===== src/rtl/ts_null_stuffer.sv =====
// Constant-rate TS output stage: buffers up to two 188-byte packets and emits a gap-free
// byte-per-clock stream, stuffing null packets when none is ready. Define NULL_CNT_EN for NULL_CNT.
//
// state      | meaning
// HUNT       | waiting for a qualified 0x47 sync byte to start a packet
// FILL       | writing packet bytes into the slot at the write pointer
// START      | first cycle after reset, nothing issued yet
// SEND_DATA  | reading a buffered packet out of the read-pointer slot
// SEND_NULL  | emitting a null packet (PID 0x1FFF)

module ts_null_stuffer #(
    parameter int PKT_LEN = 188
) (
    input  logic        CLK,
    input  logic        RST,
    input  logic [7:0]  DATA_IN,
    input  logic        D_VALID_IN,
    input  logic        P_SYNC_IN,
    output logic [7:0]  DATA_OUT,
    output logic        D_VALID_OUT,
    output logic        P_SYNC_OUT,
    output logic        OVERFLOW
`ifdef NULL_CNT_EN
    ,
    output logic [15:0] NULL_CNT
`endif
);

    localparam int IW = $clog2(PKT_LEN);
    localparam int AW = $clog2(2 * PKT_LEN);
    localparam logic [IW-1:0] LAST = IW'(PKT_LEN - 1);

    typedef enum logic {HUNT, FILL} wr_state_t;
    typedef enum logic [1:0] {START, SEND_DATA, SEND_NULL} rd_state_t;

    logic [7:0]    mem [0:2*PKT_LEN-1];
    logic [7:0]    ram_q;

    wr_state_t     wr_state;
    logic          wr_ptr;
    logic [IW-1:0] wr_idx;
    rd_state_t     rd_state;
    logic          rd_ptr;
    logic [IW-1:0] rd_cnt;
    logic [1:0]    full;

    logic          sync_ok;
    logic          restart;
    logic          wr_en;
    logic          wr_done;
    logic [IW-1:0] wr_at;
    logic [AW-1:0] wr_addr;
    logic [AW-1:0] rd_addr;
    logic          decide;
    logic          send_data;
    logic          rd_done;

    logic          s1_valid;
    logic          s1_sync;
    logic          s1_data;
    logic [IW-1:0] s1_cnt;

    function automatic logic [7:0] null_byte(input logic [IW-1:0] idx);
        if (idx == IW'(0))      return 8'h47;
        else if (idx == IW'(1)) return 8'h1F;
        else if (idx == IW'(3)) return 8'h10;
        else                    return 8'hFF;
    endfunction

    // A sync inside FILL before the last byte abandons the partial packet and is re-judged as a HUNT start.
    always_comb begin
        sync_ok = D_VALID_IN && P_SYNC_IN && (DATA_IN == 8'h47);
        restart = (wr_state == HUNT) || (D_VALID_IN && P_SYNC_IN && (wr_idx < LAST));
        wr_en   = 1'b0;
        wr_at   = wr_idx;
        wr_done = 1'b0;
        if (restart) begin
            if (sync_ok && !full[wr_ptr]) begin
                wr_en = 1'b1;
                wr_at = '0;
            end
        end else if (D_VALID_IN) begin
            wr_en   = 1'b1;
            wr_done = (wr_idx == LAST);
        end
        wr_addr = wr_ptr ? AW'(PKT_LEN) + AW'(wr_at) : AW'(wr_at);
    end

    always_comb begin
        decide    = (rd_cnt == '0);
        send_data = decide ? full[rd_ptr] : (rd_state == SEND_DATA);
        rd_done   = send_data && (rd_cnt == LAST);
        rd_addr   = rd_ptr ? AW'(PKT_LEN) + AW'(rd_cnt) : AW'(rd_cnt);
    end

    always_ff @(posedge CLK) begin
        if (RST && wr_en) mem[wr_addr] <= DATA_IN;
    end

    always_ff @(posedge CLK) begin
        ram_q <= mem[rd_addr];
    end

    always_ff @(posedge CLK) begin
        if (!RST) begin
            wr_state <= HUNT;
            wr_ptr   <= 1'b0;
            wr_idx   <= '0;
            OVERFLOW <= 1'b0;
        end else begin
            OVERFLOW <= 1'b0;
            if (restart) begin
                if (sync_ok && !full[wr_ptr]) begin
                    wr_idx   <= IW'(1);
                    wr_state <= FILL;
                end else begin
                    wr_state <= HUNT;
                    if (sync_ok) OVERFLOW <= 1'b1;
                end
            end else if (D_VALID_IN) begin
                if (wr_idx == LAST) begin
                    wr_state <= HUNT;
                    wr_ptr   <= ~wr_ptr;
                end else begin
                    wr_idx <= wr_idx + 1'b1;
                end
            end
        end
    end

    // Reader and writer never touch the same slot: the writer only claims slots that are not full.
    always_ff @(posedge CLK) begin
        if (!RST) begin
            full <= 2'b00;
        end else begin
            for (int i = 0; i < 2; i++) begin
                if (rd_done && (rd_ptr == 1'(i))) full[i] <= 1'b0;
                if (wr_done && (wr_ptr == 1'(i))) full[i] <= 1'b1;
            end
        end
    end

    always_ff @(posedge CLK) begin
        if (!RST) begin
            rd_state <= START;
            rd_ptr   <= 1'b0;
            rd_cnt   <= '0;
            s1_valid <= 1'b0;
            s1_sync  <= 1'b0;
            s1_data  <= 1'b0;
            s1_cnt   <= '0;
        end else begin
            rd_state <= send_data ? SEND_DATA : SEND_NULL;
            rd_cnt   <= (rd_cnt == LAST) ? '0 : rd_cnt + 1'b1;
            if (rd_done) rd_ptr <= ~rd_ptr;
            s1_valid <= 1'b1;
            s1_sync  <= decide;
            s1_data  <= send_data;
            s1_cnt   <= rd_cnt;
        end
    end

    always_ff @(posedge CLK) begin
        if (!RST) begin
            DATA_OUT    <= 8'h00;
            D_VALID_OUT <= 1'b0;
            P_SYNC_OUT  <= 1'b0;
`ifdef NULL_CNT_EN
            NULL_CNT    <= 16'h0000;
`endif
        end else begin
            DATA_OUT    <= !s1_valid ? 8'h00 : (s1_data ? ram_q : null_byte(s1_cnt));
            D_VALID_OUT <= s1_valid;
            P_SYNC_OUT  <= s1_valid && s1_sync;
`ifdef NULL_CNT_EN
            if (s1_valid && s1_sync && !s1_data && (NULL_CNT != 16'hFFFF))
                NULL_CNT <= NULL_CNT + 16'd1;
`endif
        end
    end

endmodule


===== config.mk =====
export PLATFORM = ihp-sg13g2
export DESIGN_NAME = ts_null_stuffer
export DESIGN_NICKNAME = d
export VERILOG_FILES = /design/src/rtl/ts_null_stuffer.sv
export SDC_FILE = /design/constraint.sdc
export NUM_CORES = 2
export LEC_CHECK = 0
export CORE_MARGIN = 24
export CORE_UTILIZATION = 50
export DETAILED_ROUTE_END_ITERATION = 16
export DONT_BUFFER_PORTS = 1
export GPL_TIMING_DRIVEN = 0
export MAX_ROUTING_LAYER = Metal4
export PLACE_DENSITY = 0.72
export RECOVER_POWER = 50
export SLEW_MARGIN = 0
export SYNTH_ARGS = -nofsm -noshare
export SYNTH_HDL_FRONTEND = slang
export SYNTH_SLANG_ARGS = --single-unit

===== constraint.sdc =====
create_clock -name CLK -period 2.3 [get_ports CLK]
set_clock_uncertainty 0.1 [all_clocks]
set_input_delay 0.23 -clock CLK [delete_from_list [all_inputs] [get_ports CLK]]
set_output_delay 0.23 -clock CLK [all_outputs]
set_load 0.01 [all_outputs]

==> impl_results.md <==
* Initial antenna violation count at 41
* Buffers on Ports at 0
* Rows at 192
* Final Hold Fails at 0
* Post-synthesis sequential area ratio at 56.45%
* Worst vdd ir at 0.01918 V
* Vias in the first global route at 100,052
* Metal3 WL at 484,200 um
* Syn-to-layout area delta at 24.29%
* H-tree depth at 6
* Count of cell types in the netlist at 42
* Initial core utilization at 50.21%
* Sw Ratio at 17.88%
* Syn Area/Cell at 27.82 sq um
* Clock transition at path regs at 0.03 ns
* CTS sink count at 3,060
* Max-cap viol count at 0
* Slew HR at 55.94%
* Post-synthesis instance area at 0.2655 sq mm
* WS Path Type: reg2reg
* Routability cong. at 0.7746
* DP Area at 0.2932 sq mm
* Cts bufs inserted at 456
* Max-fanout violation count at 11
* Crit path capture type: flip-flop
* Largest area contributor in the netlist: dfrbpq_1
* Layout Utilization at 62.41%
* FF-to-FF setup slack at -0.81 ns
* Mux contribution to synthesized area at 33.13%
* Simple-Gate Fraction of Synth Area at 3.591%
* Leakage power at 15,260 nW
* Largest net degree at the start of global routing at 9
* Clock insertion delay at the later pin of the skew report at 0.49 ns
* Yosys top cell area share at 56.45%
* Slew Viols, Final at 0
* First-pass GRT wire length at 1,277,000 um
* RSZ-0062 raised after global routing: true
* Die Area at 0.6033 sq mm
* DRT Wirelength at 1,016,000 um
* CTS tree: built
* # Taps at 0
* Number of DRC markers in iteration 0 at 16,743
* Clock power share at 35.6%
* Routed length on Metal4 at 126,600 um
* Total GRT Usage at 28.56%
* Startpoint types: flip-flop
* Worst slew pin tran at 1.105 ns
* Layout cell share with drive strength beyond 1 at 13.59%
* Flops & latches, synth at 3,060
* Pre-antenna DRT Iters at 9
* Avg Vias per Cell at 7.811
* CP required at 2.57 ns
* Detail Route Antenna Nets at 0
* P_int at 105.4 mW
* Post-synthesis compound-gate area fraction at 0.9280%
* Hold Crit Class: reg2reg
* # DRC at 0
* Synth Warn # at 1
* FMAX at 0.3217 GHz
* Finish-stage setup viols at 3,004
* Clock Path Buffers at 4
* Status: complete, but fails checks
* Gr ovfl total at 0
* Top cells by area, synth: dfrbpq_1, mux2_1, mux4_1
* Final min period at 3.108 ns
* Dpl hpwl at 790,800 um
* Critical path fanouts, max at 8
* Part of the power in registers at 56.2%
* Psw at 22.95 mW
* Boundary pin count at 23
* Logic pwr share at 8.2%
* Crit path DAT at 3.38 ns
* Post-route clock period utilization at 135.1%
* Metal2 Wirelength at 405,700 um
* Violated checks: max-fanout violations, negative setup slack
* Pwr Density at 388.9 mW/mm^2
* Wire per inst at 72.17 um
* Core Region at 0.5288 sq mm
* PnR worst setup slack at -0.8084 ns
* Mapped Cells at 9,546
* Design Area, Final at 0.3300 sq mm
* Main synth FF type: dfrbpq_1
* Root buf cell: buf_16
* Layout Nets at 14,042
* Main combinational cell family by area after synthesis: multiplexers
* Xor/xnor share of the synthesized area at 0.1203%
* Die width at 776.8 um
* Die H at 776.8 um
* DR vias at 110,015
what timing repair did:
| action | CTS | global route |
|---|---|---|
| pin swaps | 68 | 86 |
| setup endpoints to repair | 3008 | 2938 |
| hold endpoints to repair | 67 | 11 |
| gates resized for setup | 1221 | 404 |
| hold buffers | 12 | 3 |
| setup buffers | 59 | 224 |
path summary, 6_finish.rpt:
kind | from | end | cells after the start
worst max-delay path | rd_cnt[3] | ram_q[7] | 14
worst min-delay path | s1_sync | P_SYNC_OUT | 1
worst max register to register | rd_cnt[3] | ram_q[7] | 14
worst min register to register | s1_sync | P_SYNC_OUT | 1
logic make-up (layout without fill, tap and decap cells):
group / Yosys count / in the layout
multiplexers: 3914 / 3914
AND/OR/NAND/NOR: 1084 / 1084
buffers and inverters: 1229 / 2654
flip-flops: 3060 / 3060
XOR/XNOR: 22 / 22
AO/OA/AOI/OAI: 236 / 236
other: 1 / 3114
state kept, by name, summed over array words and instances (netlist names):
signal	cells
DATA_OUT	8
D_VALID_OUT	1
OVERFLOW	1
P_SYNC_OUT	1
full	2
mem	3008
ram_q	8
rd_cnt	8
rd_ptr	1
rd_state	2
s1_cnt	8
s1_sync	1
s1_valid	1
wr_idx	8
wr_ptr	1
wr_state	1
layout by cell type, fill, tap and decap left out, types with 54 or more instances in the layout:
cell type / instances
buf_16: 697
o21ai_1: 77
mux2_1: 3059
dfrbpq_1: 3056
tiehi: 3060
nor2_1: 119
buf_8: 492
buf_1: 873
nand3_1: 127
nand4_1: 56
mux4_1: 850
antennanp: 54
and2_1: 67
buf_2: 165
nand2_2: 123
buf_4: 321
nand2_1: 348
Yosys cell counts (26+ instances only):
cell type,number
nor2b_1,29
nand2_1,383
nor3_1,41
dfrbpq_1,3060
a22oi_1,42
buf_2,249
buf_4,376
o21ai_1,77
nor2_1,134
nand2_2,88
dlygate4sd2_1,49
a221oi_1,26
mux2_1,3064
buf_1,338
nand4_1,56
nand3_1,127
a21oi_1,65
inv_1,40
buf_8,171
mux4_1,850
and2_1,69
nand2b_1,49
layout make-up:
cell class / instances / area [sq um]
antenna: 54 / 293.9
buffer: 1182 / 20260
clock buffer: 457 / 20730
clock inverter: 1 / 10.89
fill: 23146 / 198800
inverter: 42 / 234.1
multi-input combinational: 5256 / 100700
sequential: 3060 / 149900
tie: 3060 / 22210
timing repair buffer: 972 / 15670
per-stage QoR:
stage	power, mW	hold slack, ns	std cells	worst slack (ns)	setup TNS (ns)
2_1_floorplan	76.97	0.1440	12605	0.3372	0
3_3_place_gp	80.17	0.1524	12605	-1.848	-174.84
3_5_place_dp	81.37	0.1539	13281	-3.633	-2629.16
4_1_cts	126.2	0.001642	13809	-0.6295	-474.54
5_1_grt	129.0	-0.003873	14051	-0.6475	-834.88
6_report	128.4	0.1622	14084	-0.8084	-1149.84
power groups by stage:
stage / clock, mW / sequential [mW] / combinational, mW
floorplan: 0 / 72.7 / 4.24
global placement: 0 / 72.7 / 7.43
detailed placement: 0 / 72.7 / 8.63
CTS: 44.6 / 72.1 / 9.44
global route: 46.5 / 72.1 / 10.4
finish: 45.7 / 72.1 / 10.5
layer usage:
layer,GRT usage (%),share of wire [%]
Metal5,-,0
Metal4,2.214,12
Metal3,36.27,48
Metal2,45.43,40
critical path, cell delays in order, from the launching register on:
cell      delay (ns)
dfrbpq_1        0.17
buf_2           0.11
buf_8           0.10
buf_8           0.08
o21ai_1         0.12
buf_2           0.14
and2_1          0.09
buf_2           0.10
buf_2           0.25
buf_8           0.21
buf_2           0.24
buf_4           0.29
o21ai_1         0.22
a221oi_1        0.50
or3_1           0.20
Power figures use the tool's default switching activity.
